===== src/rtl/i2c_cpu_regif.sv =====
// CPU register bank, TX byte FIFO, RX holding register and transfer sequencer
// sitting between the CPU bus and the i2c master core.
module i2c_cpu_regif #(
    parameter int DW         = 8,
    parameter int FIFO_DEPTH = 4,
    parameter int LEN_W      = 4
) (
    input  logic             clk,
    input  logic             rst,
    input  logic [2:0]       cpu_addr,
    input  logic [DW-1:0]    cpu_wdata,
    input  logic             cpu_r_w,
    input  logic             cpu_en,
    output logic [DW-1:0]    cpu_rdata,
    output logic             irq,
    output logic             core_go,
    output logic [7:0]       core_sla,
    output logic [LEN_W-1:0] core_len,
    output logic [7:0]       tx_data,
    output logic             tx_valid,
    input  logic             tx_pop,
    input  logic [7:0]       rx_data,
    input  logic             rx_valid,
    input  logic             core_done,
    input  logic             core_success
);

    localparam int PW = $clog2(FIFO_DEPTH);
    localparam logic [PW:0] FULL_CNT = (PW + 1)'(FIFO_DEPTH);

    typedef enum logic [1:0] {IDLE, START, BUSY} state_t;

    state_t           state;
    logic [7:0]       slave_reg;
    logic [LEN_W-1:0] len_reg;
    logic             irq_en;
    logic             done, success, ovf, err, rx_flag;
    logic [7:0]       rx_hold;
    logic [7:0]       mem [FIFO_DEPTH];
    logic [PW-1:0]    wr_ptr, rd_ptr;
    logic [PW:0]      count;
    logic [DW-1:0]    rdata_next;

    logic wr, rd, idle, full, empty;
    logic wr_slave, wr_tx, wr_ctrl, wr_len, status_rd, rxdata_rd;
    logic go_req, flush_req, go_ok, err_set, ovf_set, push_ok, pop_ok, flush;

    assign wr        = cpu_en & ~cpu_r_w;
    assign rd        = cpu_en & cpu_r_w;
    assign idle      = (state == IDLE);
    assign full      = (count == FULL_CNT);
    assign empty     = (count == '0);
    assign wr_slave  = wr & (cpu_addr == 3'd0);
    assign wr_tx     = wr & (cpu_addr == 3'd1);
    assign wr_ctrl   = wr & (cpu_addr == 3'd2);
    assign wr_len    = wr & (cpu_addr == 3'd5);
    assign status_rd = rd & (cpu_addr == 3'd3);
    assign rxdata_rd = rd & (cpu_addr == 3'd4);
    assign go_req    = wr_ctrl & cpu_wdata[0];
    assign flush_req = wr_ctrl & cpu_wdata[2];

    // A read transfer needs no TX bytes; a write transfer needs at least one queued.
    assign go_ok   = idle & go_req & (len_reg != '0) & (slave_reg[7] | ~empty);
    assign err_set = (idle & go_req & ~go_ok)
                   | (~idle & (wr_slave | wr_len | go_req | flush_req));
    assign ovf_set = (wr_tx & full) | (rx_valid & rx_flag);
    assign push_ok = wr_tx & ~full;
    assign pop_ok  = tx_pop & ~empty;
    assign flush   = idle & flush_req;

    assign tx_data  = mem[rd_ptr];
    assign tx_valid = ~empty;
    assign irq      = irq_en & done;

    always_ff @(posedge clk or posedge rst) begin
        if (rst) begin
            state    <= IDLE;
            core_go  <= 1'b0;
            core_sla <= 8'h00;
            core_len <= '0;
        end else begin
            core_go <= 1'b0;
            case (state)
                IDLE: if (go_ok) begin
                    state    <= START;
                    core_go  <= 1'b1;
                    core_sla <= {slave_reg[6:0], slave_reg[7]};
                    core_len <= len_reg;
                end
                START:   state <= BUSY;
                BUSY:    if (core_done) state <= IDLE;
                default: state <= IDLE;
            endcase
        end
    end

    always_ff @(posedge clk or posedge rst) begin
        if (rst) begin
            slave_reg <= 8'h00;
            len_reg   <= '0;
            irq_en    <= 1'b0;
            done      <= 1'b0;
            success   <= 1'b0;
            ovf       <= 1'b0;
            err       <= 1'b0;
            rx_flag   <= 1'b0;
            rx_hold   <= 8'h00;
        end else begin
            if (wr_slave & idle) slave_reg <= cpu_wdata[7:0];
            if (wr_len & idle)   len_reg   <= cpu_wdata[LEN_W-1:0];
            if (wr_ctrl)         irq_en    <= cpu_wdata[1];
            if (state == START) begin
                done    <= 1'b0;
                success <= 1'b0;
            end else if ((state == BUSY) & core_done) begin
                done    <= 1'b1;
                success <= core_success;
            end else if (status_rd) begin
                done    <= 1'b0;
            end
            // Read-to-clear loses against a set on the same edge.
            ovf <= ovf_set | (ovf & ~status_rd);
            err <= err_set | (err & ~status_rd);
            if (rx_valid) begin
                rx_hold <= rx_data;
                rx_flag <= 1'b1;
            end else if (rxdata_rd) begin
                rx_flag <= 1'b0;
            end
        end
    end

    always_ff @(posedge clk or posedge rst) begin
        if (rst) begin
            wr_ptr <= '0;
            rd_ptr <= '0;
            count  <= '0;
        end else if (flush) begin
            wr_ptr <= '0;
            rd_ptr <= '0;
            count  <= '0;
        end else begin
            if (push_ok) wr_ptr <= wr_ptr + 1'b1;
            if (pop_ok)  rd_ptr <= rd_ptr + 1'b1;
            if (push_ok & ~pop_ok)      count <= count + 1'b1;
            else if (pop_ok & ~push_ok) count <= count - 1'b1;
        end
    end

    always_ff @(posedge clk) begin
        if (push_ok) mem[wr_ptr] <= cpu_wdata[7:0];
    end

    always_comb begin
        rdata_next = '0;
        case (cpu_addr)
            3'd0: rdata_next[7:0] = slave_reg;
            3'd2: rdata_next[1]   = irq_en;
            3'd3: rdata_next[7:0] = {err, ovf, rx_flag, empty, full, ~idle, success, done};
            3'd4: rdata_next[7:0] = rx_hold;
            3'd5: rdata_next[LEN_W-1:0] = len_reg;
            default: rdata_next = '0;
        endcase
    end

    always_ff @(posedge clk or posedge rst) begin
        if (rst)     cpu_rdata <= '0;
        else if (rd) cpu_rdata <= rdata_next;
    end

endmodule

===== config.mk =====
export PLATFORM = ihp-sg13g2
export DESIGN_NAME = i2c_cpu_regif
export DESIGN_NICKNAME = d
export VERILOG_FILES = /design/src/rtl/i2c_cpu_regif.sv
export SDC_FILE = /design/constraint.sdc
export NUM_CORES = 1
export LEC_CHECK = 0
export BUFFER_PORTS_ARGS = -buffer_cell sg13g2_buf_4
export CORE_UTILIZATION = 45
export CTS_BUF_LIST = sg13g2_buf_4
export CTS_CLUSTER_SIZE = 4
export DETAILED_ROUTE_END_ITERATION = 7
export GPL_ROUTABILITY_DRIVEN = 0
export HOLD_SLACK_MARGIN = 0.1
export PLACE_DENSITY = 0.72
export SYNTH_ARGS = -nofsm -noshare
export SYNTH_HDL_FRONTEND = slang
export SYNTH_SLANG_ARGS = --single-unit
export TNS_END_PERCENT = 100

===== constraint.sdc =====
create_clock -name clk -period 2.11 [get_ports clk]
set_input_delay 0.1055 -clock clk [delete_from_list [all_inputs] [get_ports clk]]
set_output_delay 0.1055 -clock clk [all_outputs]
set_load 0.005 [all_outputs]

======== Yosys cells after proc, flatten, opt, wreduce, memory -nomap -nowiden ========
Memory sizes are Yosys's and may differ from the RTL's.
Index checks and enable logic that the tools add are counted.
word-level totals
  flip-flop bits (word level) ............. 56
  bits in writable memories ............... 32
  input port bits ......................... 27
  logic and storage cells ................. 113
  memories kept ........................... 1
operators by class
  add/sub/neg operators ................... 4
  equal/unequal tests ..................... 10
  multiplexer cells ....................... 25
  bitwise logic cells ..................... 44
  reductions and logical operators ........ 12
memory list
  memory  words  bits a word  read ports  clocked after Yosys merged registers in  wr ports  RTL line  RTL
  mem     4      8            1           0                                        1         39        logic [7:0] mem [FIFO_DEPTH];
operators by type and width
  cell                 count
  $and 1x1->1          28
  $mux 2               6
  $pmux 4 s3           1
  $mux 1               11
  $eq 3x3->1 const B   3
  $mux 3               3
  $not 1->1            8
  $or 1x1->1           8
  $pmux 2 s4           1
  $reduce_bool 2->1    4
  $eq 3x2->1 const B   2
  $logic_not 3->1      2
  $pmux 2 s3           1
  $reduce_bool 3->1    2
  $pmux 1 s5           1
  $add 2x1->2 const B  2
  $pmux 1 s4           1
  $reduce_and 2->1     2
  $reduce_bool 4->1    1
  $add 3x1->3 const B  1
  $eq 3x1->1 const B   1
  $sub 3x1->3 const B  1
  $eq 2x1->1 const B   1
  $eq 2x2->1 const B   1
  other kinds (3)      3

======== Longest topological paths before layout ========
Gate-level depths: netlist of run 1.
  depth in word-level cells ............... 11
  mapped depth ............................ 7
  mapped depth without buffers ............ 5

======== Worst setup path before layout of run 1 ========
OpenSTA, ideal clock, no wires.
  kind .................................... reg-to-reg
  start point ............................. register state[1]
  end point ............................... register core_len[1]
  setup time .............................. 122 ps
  arrival ................................. 1120 ps
  path slack .............................. 868 ps
  stages on the path, launching flop included .. 6
  path buffers ............................ 1
  period minus slack after synthesis ...... 1242 ps
  path through ............................ dfrbpq_1 nor4_1 nand4_1 nor3_1 buf_2 mux2_1
between the ends
  cells in the longest elaborated chain, start to end .. 5
RTL lines
  element                       RTL line  RTL
  from (decl)                   33        state_t state;
  from (signal assigned)        77        state <= IDLE;
  from (signal assigned)        85        state <= START;
  from (signal assigned)        90        START: state <= BUSY;
  $logic_not 2->1 *             50, 83
  $and 1x1->1 (3 in a row)      63        assign go_ok = idle & go_req & (len_reg != '0) & (slave_reg[7] | ~empty);
  $reduce_and 2->1 (no line) *  n/a
  to (signal assigned)          88        core_len <= len_reg;
  to (decl)                     18        output logic [LEN_W-1:0] core_len,
Every way passes the cells marked *; elsewhere a longest branch is shown, timed or not.
A chain may end at the register's enable or synchronous reset.

======== Worst setup path after layout of run 1 ========
  start point ............................. input port cpu_r_w
  end point ............................... memory mem[3][3]
between the ends
  cells in the longest elaborated chain, start to end .. 6
RTL lines
  element                       RTL line  RTL
  from (decl)                   12        input logic cpu_r_w,
  $not 1->1                     48        assign wr = cpu_en & ~cpu_r_w;
  $and 1x1->1                   48
  $and 1x1->1                   54        assign wr_tx = wr & (cpu_addr == 3'd1);
  $and 1x1->1                   67        assign push_ok = wr_tx & ~full;
  $mux 1                        151       if (push_ok) mem[wr_ptr] <= cpu_wdata[7:0];
  $mux 1 (implied by the code)  151
  to (decl)                     39
Every way passes these cells.

==> summary.md, run 1 <==
| Metric | Value |
|---|---|
| Cells traversed along the worst timing path | dlygate4sd3_1, buf_4, nand3b_1, or2_1, nor4_2, mux2_1 |
| Biggest area contributors in the synthesized netlist | dfrbpq_1, mux2_1, mux4_1 |
| Root Buffer Master | buf_4 |
| End point of the critical path | mem[3][3] |
| Inserted Diodes | 0 |
| Quantity of I/O buffers inserted on ports | between 50 and 60 |
| Number of failing setup endpoints in the final timing report | 0 |
| Share of the synthesized area in the top cell type | 0.585 |
| Overall routed net length | ~14,000 um |
| Level count of the clock H-tree | 4 |
| Metal2 usage | 0.181 |
| Most instantiated flip-flop cell in the synthesis netlist | dfrbpq_1 |
| Number of vias per cell | roughly 6 |
| Total setup buffers inserted after CTS | 0 |
| Register ranked first by flip-flop count | mem |
| Worst Path Class, Setup | input pin to flip-flop |
| Post-Syn Area | approximately 7400 um^2 |
| PD cells | 460 nW/um^2 |
| RSZ-0062 raised after global routing | false |
| Net count of the finished layout | slightly below 500 |
| Slowest-stage cell, CP | nor4_2 |
| Via count of the first global-routing pass | between 3k and 4k |
| Worst-case setup margin in the final layout | a little over 500 ps |
| Violated checks | max-fanout violations |
| Clk slew on worst S/H paths | around 50 ps |
| # fillers | between 800 and 900 |
| Largest net degree at the start of global routing | 17 |
| Count of distinct cell types in the synthesized netlist | 30 |
| Total CTS buffers | 17 |
| Remaining design rule violation count | 0 |
| Post-synthesis simple-gate area fraction | 0.101 |
| Post-layout minimum cycle time | roughly 1600 ps |
| Max Buffers Root-to-Sink | 2 |
| Arrival time of the worst setup path | about 1800 ps |
| Final sum of negative setup slack | 0 ps |
| Mean instance size in the synthesized netlist | approximately 23 um^2 |
| Logic depth of the worst register-to-register path | 5 |
| Worst vdd rail ir drop | about 4.0 mV |
| Worst-Skew Late Latency | 290 ps |
| Xor-xnor portion of the synthesized cell area | 0.00394 |
| Hold WC Path Type | input pin to async pin |
| Required time of the critical path | about 2300 ps |
| Placement Rows | 33 |
| Critical-path maximum fanout | 8 |
| Actual slew at the worst max-slew pin | roughly 570 ps |
| Share of synthesized area spent on multiplexers | 0.221 |
| Cell type with the highest aggregate area in the netlist | dfrbpq_1 |
| Placeable core region | between 15,000 and 20,000 um^2 |
| Clock sinks | 88 |
| Pins over their slew limit | 0 |
| Number of buffer and inverter stages on the critical path | 2 |
| Flip-flop and latch count after synthesis | slightly below 90 |
| Synth top cells by count | dfrbpq_1, mux2_1, o21ai_1 |
| Metal4 usage in global routing | 0.00155 |
| Yosys warns | 1 |
| Number of hold buffers added after CTS | 28 |
| Max FFs per register | 32 |
| Initial antenna violation count | 0 |
| RR Endpoint | core_sla[3] |
| Cell count along the critical path | 6 |
| Post-DR wirelength/cell | 29.3 um |
| Most common cell in the netlist | dfrbpq_1 |
| Y dimension of the die | around 160 um |
| Seq/Total Area, Yosys | 0.585 |
| Detailed placer's ending HPWL | roughly 10,000 um |
| Grt total ovfl | 0 |
| Syn Inst Count | 320 |
| Ports | between 50 and 60 |
| Count of TritonRoute iterations in the first routing pass | 4 |
| Portion of the clock cycle consumed by the worst path in the final layout | 0.755 |
| Post-route clock skew | between 9 and 10 ps |
| Worst Setup End Kind | flip-flop |
| Critical Path Max Stage Delay | 450 ps |
| Detail Route Antenna Nets | 0 |
| Post-CTS resize count | 0 |
| Compound-cell area share of the yosys netlist | 0.0620 |
| Family with the most delay on the worst path | simple AND/OR/NAND/NOR gates |
| Global routing Metal3 resource utilization | 0.120 |
| Initial core utilization | 0.463 |
| Combinational family with the most area after synthesis | multiplexers |
| Global route hottest layer | Metal2 |
| Max-fanout violation count | 1 |
| First-iteration detailed-routing DRC count | about 160 |
| Total count of hold-check failures in the final report | 0 |
| Tap cell count | 0 |
| Fraction of final layout cells with drive strength greater than 1 | 0.163 |
| Crit path launch type | input pin |
| Start point of the critical path | cpu_r_w |
| Max frequency | 628 MHz |
| Minimum setup slack among reg-to-reg paths | around 700 ps |
| Width of the die | 163 um |
| Wire length of the first global-routing pass | roughly 22,000 um |
| Overall fraction of global-route tracks in use | 0.0741 |
| Total area of multi-input combinational cells | roughly 2900 um^2 |
| Sequential cell area | about 4300 um^2 |
| Total number of vias | 2,895 |
| Die area | about 27,000 um^2 |
| Critical register-to-register path startpoint | state[1] |
| Clock tree from TritonCTS | built |
| Max Cap Viol | 0 |
| Worst setup slack after placement | about 600 ps |
| Relative slew margins | 0.772 |
| Post-synthesis to final-layout area growth | 25.4% |
| Run status | finished, violations left |
| Leakage power of the design | ~480 nW |
| Final Power | between 0.004 and 0.005 W |
[worst min path at each step]
stage                             from           end  slack, ps  cells past startpoint
final                              rst  slave_reg[0]        150                      2
after detailed placement  cpu_rdata[4]  cpu_rdata[4]        290                      2
after floorplan              core_done      state[1]        190                      1
after CTS                          rst  slave_reg[0]        140                      2
after global routing               rst  slave_reg[0]        130                      2
after global placement       core_done      state[1]        280                      2
[cell families after synthesis]
logic type             after synthesis
buffers and inverters               28
multiplexers                        81
AND/OR/NAND/NOR                     75
XOR/XNOR                             2
flip-flops                          88
other                                1
AO/OA/AOI/OAI                       45
[layer usage]
metal	routed length (um)	up-vias
Metal1	-	1503
Metal2	7050	1335
Metal3	6300	54
Metal4	455	3
Metal5	23	-
[through the flow]
step	area (um^2)	util	hold slack (ps)	std cells
2_1_floorplan	7600	-	187	351
3_3_place_gp	8490	0.533	276	419
3_5_place_dp	8490	0.533	285	419
4_1_cts	9240	0.580	144	472
5_1_grt	9240	0.580	133	472
6_report	9240	0.580	150	472
[where the power goes]
part	switching, W	internal, W
clock network	0.000371	0.000306
logic	0.000245	0.000514
registers	0.000160	0.00265
[cell type report]
class	count	area share
Tie cell	32	0.0251
Clock buffer	17	0.0267
Timing Repair Buffer	112	0.160
Multi-Input combinational cell	203	0.310
Clock inverter	8	0.00471
Inverter	12	0.00707
Sequential cell	88	0.467
[worst reg2reg max path: stages, from the launching register on]
cell,delay [ps]
dfrbpq_1,260
nor4_1,230
nand4_1,180
nor3_1,150
buf_1,270
mux2_1,220
[layout by cell type, fill, tap and decap left out, drive strengths merged]
master       synthesis  layout
nor2                 9       9
dlygate4sd3          0      28
nand3b               5       5
tiehi                1      32
or2                  7       7
xor2                 2       2
mux4                 8       8
a21o                 4       4
or4                  1       1
mux2                73      73
a221oi               2       2
dfrbpq              88      88
nand2b               6       6
nor4                 8       8
and2                 6       6
nand3                3       3
nor3                 3       3
o21ai               15      15
a22oi               13      13
and3                 1       1
or3                  3       3
nand2               11      11
and4                 2       2
inv                 12      20
a21oi               11      11
nor2b                8       8
buf                 16     101
nand4                2       2
Note: power is estimated with default switching activity, not from simulation.
==> run 2, diff against run 1 <==
- clock period: 2.11 -> 1.6 ns (I/O delays scaled with it)
==> run 2 against run 1 <==
  * The flow still finishes with violations (max-fanout violations)
  * Largest cell class unchanged
  * Hold slack worse by 23 ps
  * Register-to-register slack got worse by 500 ps
  * Die area unchanged
  * Highest routed layer is now Metal4
==> summary.md, run 2 (synthesis gave the netlist of run 1 again) <==
| Metric | Value |
|---|---|
| Final sum of negative setup slack | 0 ps |
| Post-synthesis to final-layout area growth | 26.3% |
| Critical-path maximum fanout | 8 |
| Leakage power of the design | ~480 nW |
| Max FFs per register | 32 |
| Die area | about 27,000 um^2 |
| Clk slew on worst S/H paths | roughly 50 ps |
| Placement Rows | 33 |
| RSZ-0062 raised after global routing | false |
| Relative slew margins | 0.877 |
| Number of buffer and inverter stages on the critical path | 1 |
| Worst Path Class, Setup | flip-flop to flip-flop |
| Pins over their slew limit | 0 |
| Post-layout minimum cycle time | 1400 ps |
| Metal2 layer wirelength in the final routing | about 6900 um |
| Number of vias per cell | approximately 6.1 |
| Most common cell after layout, fill and taps aside | dfrbpq_1 |
| Worst-Skew Late Latency | 300 ps |
| Cells traversed along the worst timing path | nor4_1, nand4_1, nor3_1, buf_1, mux2_1 |
| Tap cell count | 0 |
| Post-route clock skew | 11.4 ps |
| Violated checks | max-fanout violations |
| Overall routed net length | 13,700 um |
| Quantity of I/O buffers inserted on ports | 57 |
| Slowest-stage cell, CP | nor4_1 |
| Max-fanout violation count | 1 |
| PD cells | 602 nW/um^2 |
| Hold WC Path Type | input pin to flip-flop |
| Max Buffers Root-to-Sink | 2 |
| Required time of the critical path | around 1800 ps |
| Post-DR wirelength/cell | about 29 um |
| Clock tree from TritonCTS | built |
| Grt total ovfl | 0 |
| Width of the die | around 160 um |
| Initial antenna violation count | 0 |
| Detailed placer's ending HPWL | between 10,000 and 15,000 um |
| Placeable core region | 15,900 um^2 |
| Detail Route Antenna Nets | 0 |
| Portion of the clock cycle consumed by the worst path in the final layout | 0.874 |
| Count of TritonRoute iterations in the first routing pass | 5 |
| Amount of wire on Metal4 after detailed routing | around 330 um |
| Overall fraction of global-route tracks in use | 0.0732 |
| Inserted Diodes | 0 |
| Largest net degree at the start of global routing | 17 |
| Wire length of the first global-routing pass | roughly 22,000 um |
| Worst setup slack after placement | around 260 ps |
| Y dimension of the die | 163 um |
| Number of failing setup endpoints in the final timing report | 0 |
| Crit path launch type | flip-flop |
| Arrival time of the worst setup path | 1570 ps |
| Ports | 58 |
| Family with the most delay on the worst path | simple AND/OR/NAND/NOR gates |
| # fillers | 810 |
| Critical Path Max Stage Delay | between 200 and 300 ps |
| Routed Metal3 length | around 6500 um |
| Register ranked first by flip-flop count | mem |
| Actual slew at the worst max-slew pin | roughly 310 ps |
| Run status | finished, violations left |
| Total number of vias | around 2.9k |
| Final Power | about 0.0056 W |
| Via count of the first global-routing pass | 3,179 |
| Fraction of final layout cells with drive strength greater than 1 | 0.172 |
| Clock sinks | 88 |
| Level count of the clock H-tree | 4 |
| Net count of the finished layout | between 400 and 500 |
| Total CTS buffers | 17 |
| Max Cap Viol | 0 |
| First-iteration detailed-routing DRC count | just over 100 |
| Remaining design rule violation count | 0 |
| Total count of hold-check failures in the final report | 0 |
| Max frequency | slightly above 700 MHz |
| Worst Setup End Kind | flip-flop |
| Initial core utilization | 0.463 |
| Most frequent cells in the layout | dfrbpq_1, buf_4, mux2_1 |
| Post-CTS resize count | 0 |
| Worst-case setup margin in the final layout | 202 ps |
| Worst vdd rail ir drop | approximately 6.4 mV |
| Root Buffer Master | buf_4 |
-- run 2: changes by cell type in the layout (fill, tap and decap cells not counted) --
| cell | before | now |
|---|---|---|
| dlygate4sd3_1 | 28 | 29 |
| buf_2 | 0 | 4 |
| buf_4 | 74 | 75 |
-- run 2: repair_timing --
action,in CTS,in global routing
hold buffers,29,0
endpoints found under the hold margin,56,0
setup buffers,0,0
-- run 2: worst paths after layout --
| path | from | end | slack [ps] | depth (start not counted) |
|---|---|---|---|---|
| hold reg to reg | cpu_rdata[7] | cpu_rdata[7] | 290 | 2 |
| max in group asynchronous | rst | slave_reg[1] | 990 | 4 |
| min in group asynchronous | rst | rx_hold[2] | 140 | 2 |
| hold / removal | cpu_addr[1] | state[0] | 130 | 3 |
| setup reg to reg | state[1] | core_sla[1] | 200 | 5 |
| setup / recovery | state[1] | core_sla[1] | 200 | 5 |
-- run 2: layer usage --
metal	vias to the layer above	global-route usage	share of wire
Metal2	1360	0.178	0.51
Metal1	1520	-	-
Metal4	0	0.000517	0.024
Metal5	-	0	0
Metal3	52	0.121	0.47
-- run 2: power breakdown --
group / internal, W / total (W) / switching [W]
sequential: 0.00350 / 0.00371 / 0.000211
clock: 0.000403 / 0.000882 / 0.000479
combinational: 0.000683 / 0.00101 / 0.000329
total: 0.00458 / 0.00560 / 0.00102
-- run 2: worst min-delay path, delay by kind of cell --
kind	cells	cell delay, ps
buffers and inverters	2	200
and+or+nand+nor	1	110
-- run 2: area by class of cell --
class	instances	area (um^2)	share of cell area
sequential	88	4310	0.463
multi-input combinational	203	2860	0.307
timing repair buffer	118	1550	0.166
clock buffer	17	247	0.0265
tie	32	232	0.0250
inverter	12	65.3	0.00702
clock inverter	8	43.5	0.00468
-- run 2: stage by stage --
| stage | utilization | hold slack (ps) | cells | instance area (um^2) |
|---|---|---|---|---|
| global placement | 0.536 | 256 | 424 | 8540 |
| global route | 0.584 | 111 | 478 | 9310 |
| detailed placement | 0.536 | 258 | 424 | 8540 |
| floorplan | - | 161 | 351 | 7600 |
| CTS | 0.584 | 119 | 478 | 9310 |
| finish | 0.584 | 126 | 478 | 9310 |
==> run 3, diff against run 2 <==
- GPL_TIMING_DRIVEN: unset -> 0
==> run 3 against run 2 <==
  * Total power rose by 0.30%
  * The flow still finishes with violations (max-fanout violations)
  * Cell count fell by 0.21%
  * Highest routed layer is now Metal5
  * Hold slack improved by 12 ps
  * Clock skew fell by 1.9 ps
  * Non-clock buffer count fell by 1
  * Clock power rose by 1%
  * Flip-flop and latch count did not move
  * Largest power group unchanged
  * Utilization fell by 0.26 points
==> summary.md, run 3 (synthesis gave the netlist of run 1 again) <==
| Metric | Value |
|---|---|
| Post-layout minimum cycle time | 1500 ps |
| Max Buffers Root-to-Sink | 2 |
| Quantity of I/O buffers inserted on ports | 54 |
| Power share of the combinational group | 0.188 |
| Detailed placer's ending HPWL | around 11,000 um |
| Largest net degree at the start of global routing | 17 |
| PD cells | slightly above 600 nW/um^2 |
| Crit path launch type | flip-flop |
| Wire length of the first global-routing pass | ~22,000 um |
| Number of failing setup endpoints in the final timing report | 0 |
| Routed Metal3 length | a little under 7000 um |
| Clk slew on worst S/H paths | 50 ps |
| Root Buffer Master | buf_4 |
| Total number of vias | 2,952 |
| Overall fraction of global-route tracks in use | 0.0762 |
| Most common cell after layout, fill and taps aside | dfrbpq_1 |
| Max Cap Viol | 0 |
| Metal2 layer wirelength in the final routing | 7210 um |
| Leakage power of the design | roughly 480 nW |
| Highest metal layer used by the detailed router | Metal5 |
| Switching Fraction | 0.185 |
| Post-route non-filler standard cell count | about 480 |
| Via count of the first global-routing pass | approximately 3.2k |
| Worst Setup End Kind | flip-flop |
| Grt total ovfl | 0 |
| Logic depth of the worst register-to-register path | 6 |
| Arrival time of the worst setup path | 1680 ps |
| Violated checks | max-fanout violations |
| Relative slew margins | 0.738 |
| Max FFs per register | 32 |
| Max-fanout violation count | 1 |
| Switching power of the nets | a little over 0.001 W |
| Final cell utilization of the core | 0.582 |
| Remaining design rule violation count | 0 |
| Clock tree from TritonCTS | built |
| Final Power | between 0.005 and 0.006 W |
| Worst-Skew Late Latency | about 300 ps |
| Number of placed instances, taps included | approximately 430 |
| Cell area after placement | between 8000 and 9000 um^2 |
| Initial core utilization | 0.463 |
| Placeable core region | around 16,000 um^2 |
| Finished layout cell area | a little over 9000 um^2 |
| # fillers | ~810 |
| Critical Path Max Stage Delay | ~260 ps |
| Cells traversed along the worst timing path | nor4_1, nand4_1, nor3_2, buf_2, buf_2, mux2_1 |
| Max frequency | around 660 MHz |
| Post-synthesis to final-layout area growth | 25.7% |
| Total count of hold-check failures in the final report | 0 |
| Level count of the clock H-tree | 4 |
| Tap cell count | 0 |
| Placement Rows | 33 |
| Y dimension of the die | about 160 um |
| Slowest-stage cell, CP | dfrbpq_1 |
| Register ranked first by flip-flop count | mem |
| Count of TritonRoute iterations in the first routing pass | 4 |
| Detail Route Antenna Nets | 0 |
| Ports | 58 |
| Actual slew at the worst max-slew pin | around 660 ps |
| Required time of the critical path | roughly 1800 ps |
| Critical path's most frequent cell | buf_2 |
| Portion of the clock cycle consumed by the worst path in the final layout | 0.940 |
| Overall routed net length | around 14,000 um |
| Worst Path Class, Setup | flip-flop to flip-flop |
| Post-route clock skew | about 9.4 ps |
| Number of cells traversed by the worst hold path | 5 |
| Net count of the finished layout | 498 |
| Run status | finished, violations left |
| Fraction of final layout cells with drive strength greater than 1 | 0.174 |
| Die area | between 20,000 and 30,000 um^2 |
| Worst vdd rail ir drop | about 9.3 mV |
| Hold WC Path Type | input pin to flip-flop |
| First-iteration detailed-routing DRC count | about 170 |
| Initial antenna violation count | 0 |
| Clock sinks | 88 |
| Amount of wire on Metal4 after detailed routing | about 460 um |
| Clock share of power | 0.159 |
| Critical-path maximum fanout | 8 |
| Pins over their slew limit | 0 |
| Most frequent cells in the layout | dfrbpq_1, mux2_1, buf_4 |
| Internal Pwr Total | 0.00458 W |
| Sequential group share of total power | 0.652 |
| RSZ-0062 raised after global routing | true |
| Post-DR wirelength/cell | between 30 and 40 um |
| Inserted Diodes | 0 |
| Number of vias per cell | about 6.2 |
| Total CTS buffers | 17 |
| Width of the die | roughly 160 um |
## run 3: cell types whose count changed in the layout (fill, tap and decap cells not counted), sizes merged
cell and delta:
dlygate4sd3 -6, buf +5
## run 3: layer usage
layer	vias up	global-route usage
Metal1	1512	-
Metal2	1354	0.184
Metal3	84	0.126
Metal4	2	0.00138
Metal5	-	0
## run 3: area by class of cell
cell class | count | area (um^2) | area share
Inverter | 12 | 65.3 | 0.00705
Multi-Input combinational cell | 203 | 2870 | 0.309
Clock buffer | 17 | 247 | 0.0266
Timing Repair Buffer | 101 | 1370 | 0.148
Buffer | 16 | 127 | 0.0137
Tie cell | 32 | 232 | 0.0251
Clock inverter | 8 | 43.5 | 0.00470
Sequential cell | 88 | 4310 | 0.465
## run 3: worst max-delay path, delay by kind of cell, from the launching register on
kind	cells	cell delay (ps)
buffers and inverters	2	330
DFF	1	260
muxes	1	190
and+or+nand+nor	3	600
## run 3: repair_timing
action | in CTS | in global routing
gates resized for setup | 1 | 3
setup buffers | 1 | 1
hold buffers | 23 | 0
endpoints found under the setup margin | 16 | 30
pin swaps | 1 | 1
endpoints found under the hold margin | 51 | 0
## run 3: path summary, 6_finish.rpt
path / start / end / slack (ps)
max: state[1] / core_sla[3] / 100
min: cpu_en / err / 140
max reg2reg: state[1] / core_sla[3] / 100
min reg2reg: cpu_rdata[5] / cpu_rdata[5] / 290
max in group asynchronous: rst / cpu_rdata[0] / 1150
min in group asynchronous: rst / state[0] / 290
## run 3: power groups by stage
stage	Clock [W]	Sequential (W)	Combinational, W
detailed placement	0	0.00371	0.00102
floorplan	0	0.00365	0.000641
global placement	0	0.00370	0.000974
CTS	0.000916	0.00367	0.00106
finish	0.000895	0.00367	0.00106
global route	0.00100	0.00370	0.00115
## run 3: metrics by stage
step | worst slack (ps) | setup TNS, ps | hold slack [ps]
after floorplan | 331 | 0 | 161
after global placement | -86.6 | -4420 | 249
after detailed placement | -71.5 | -526 | 258
after CTS | 19.9 | 0 | 113
after global routing | -0.524 | -0.524 | 113
final | 96.1 | 0 | 139
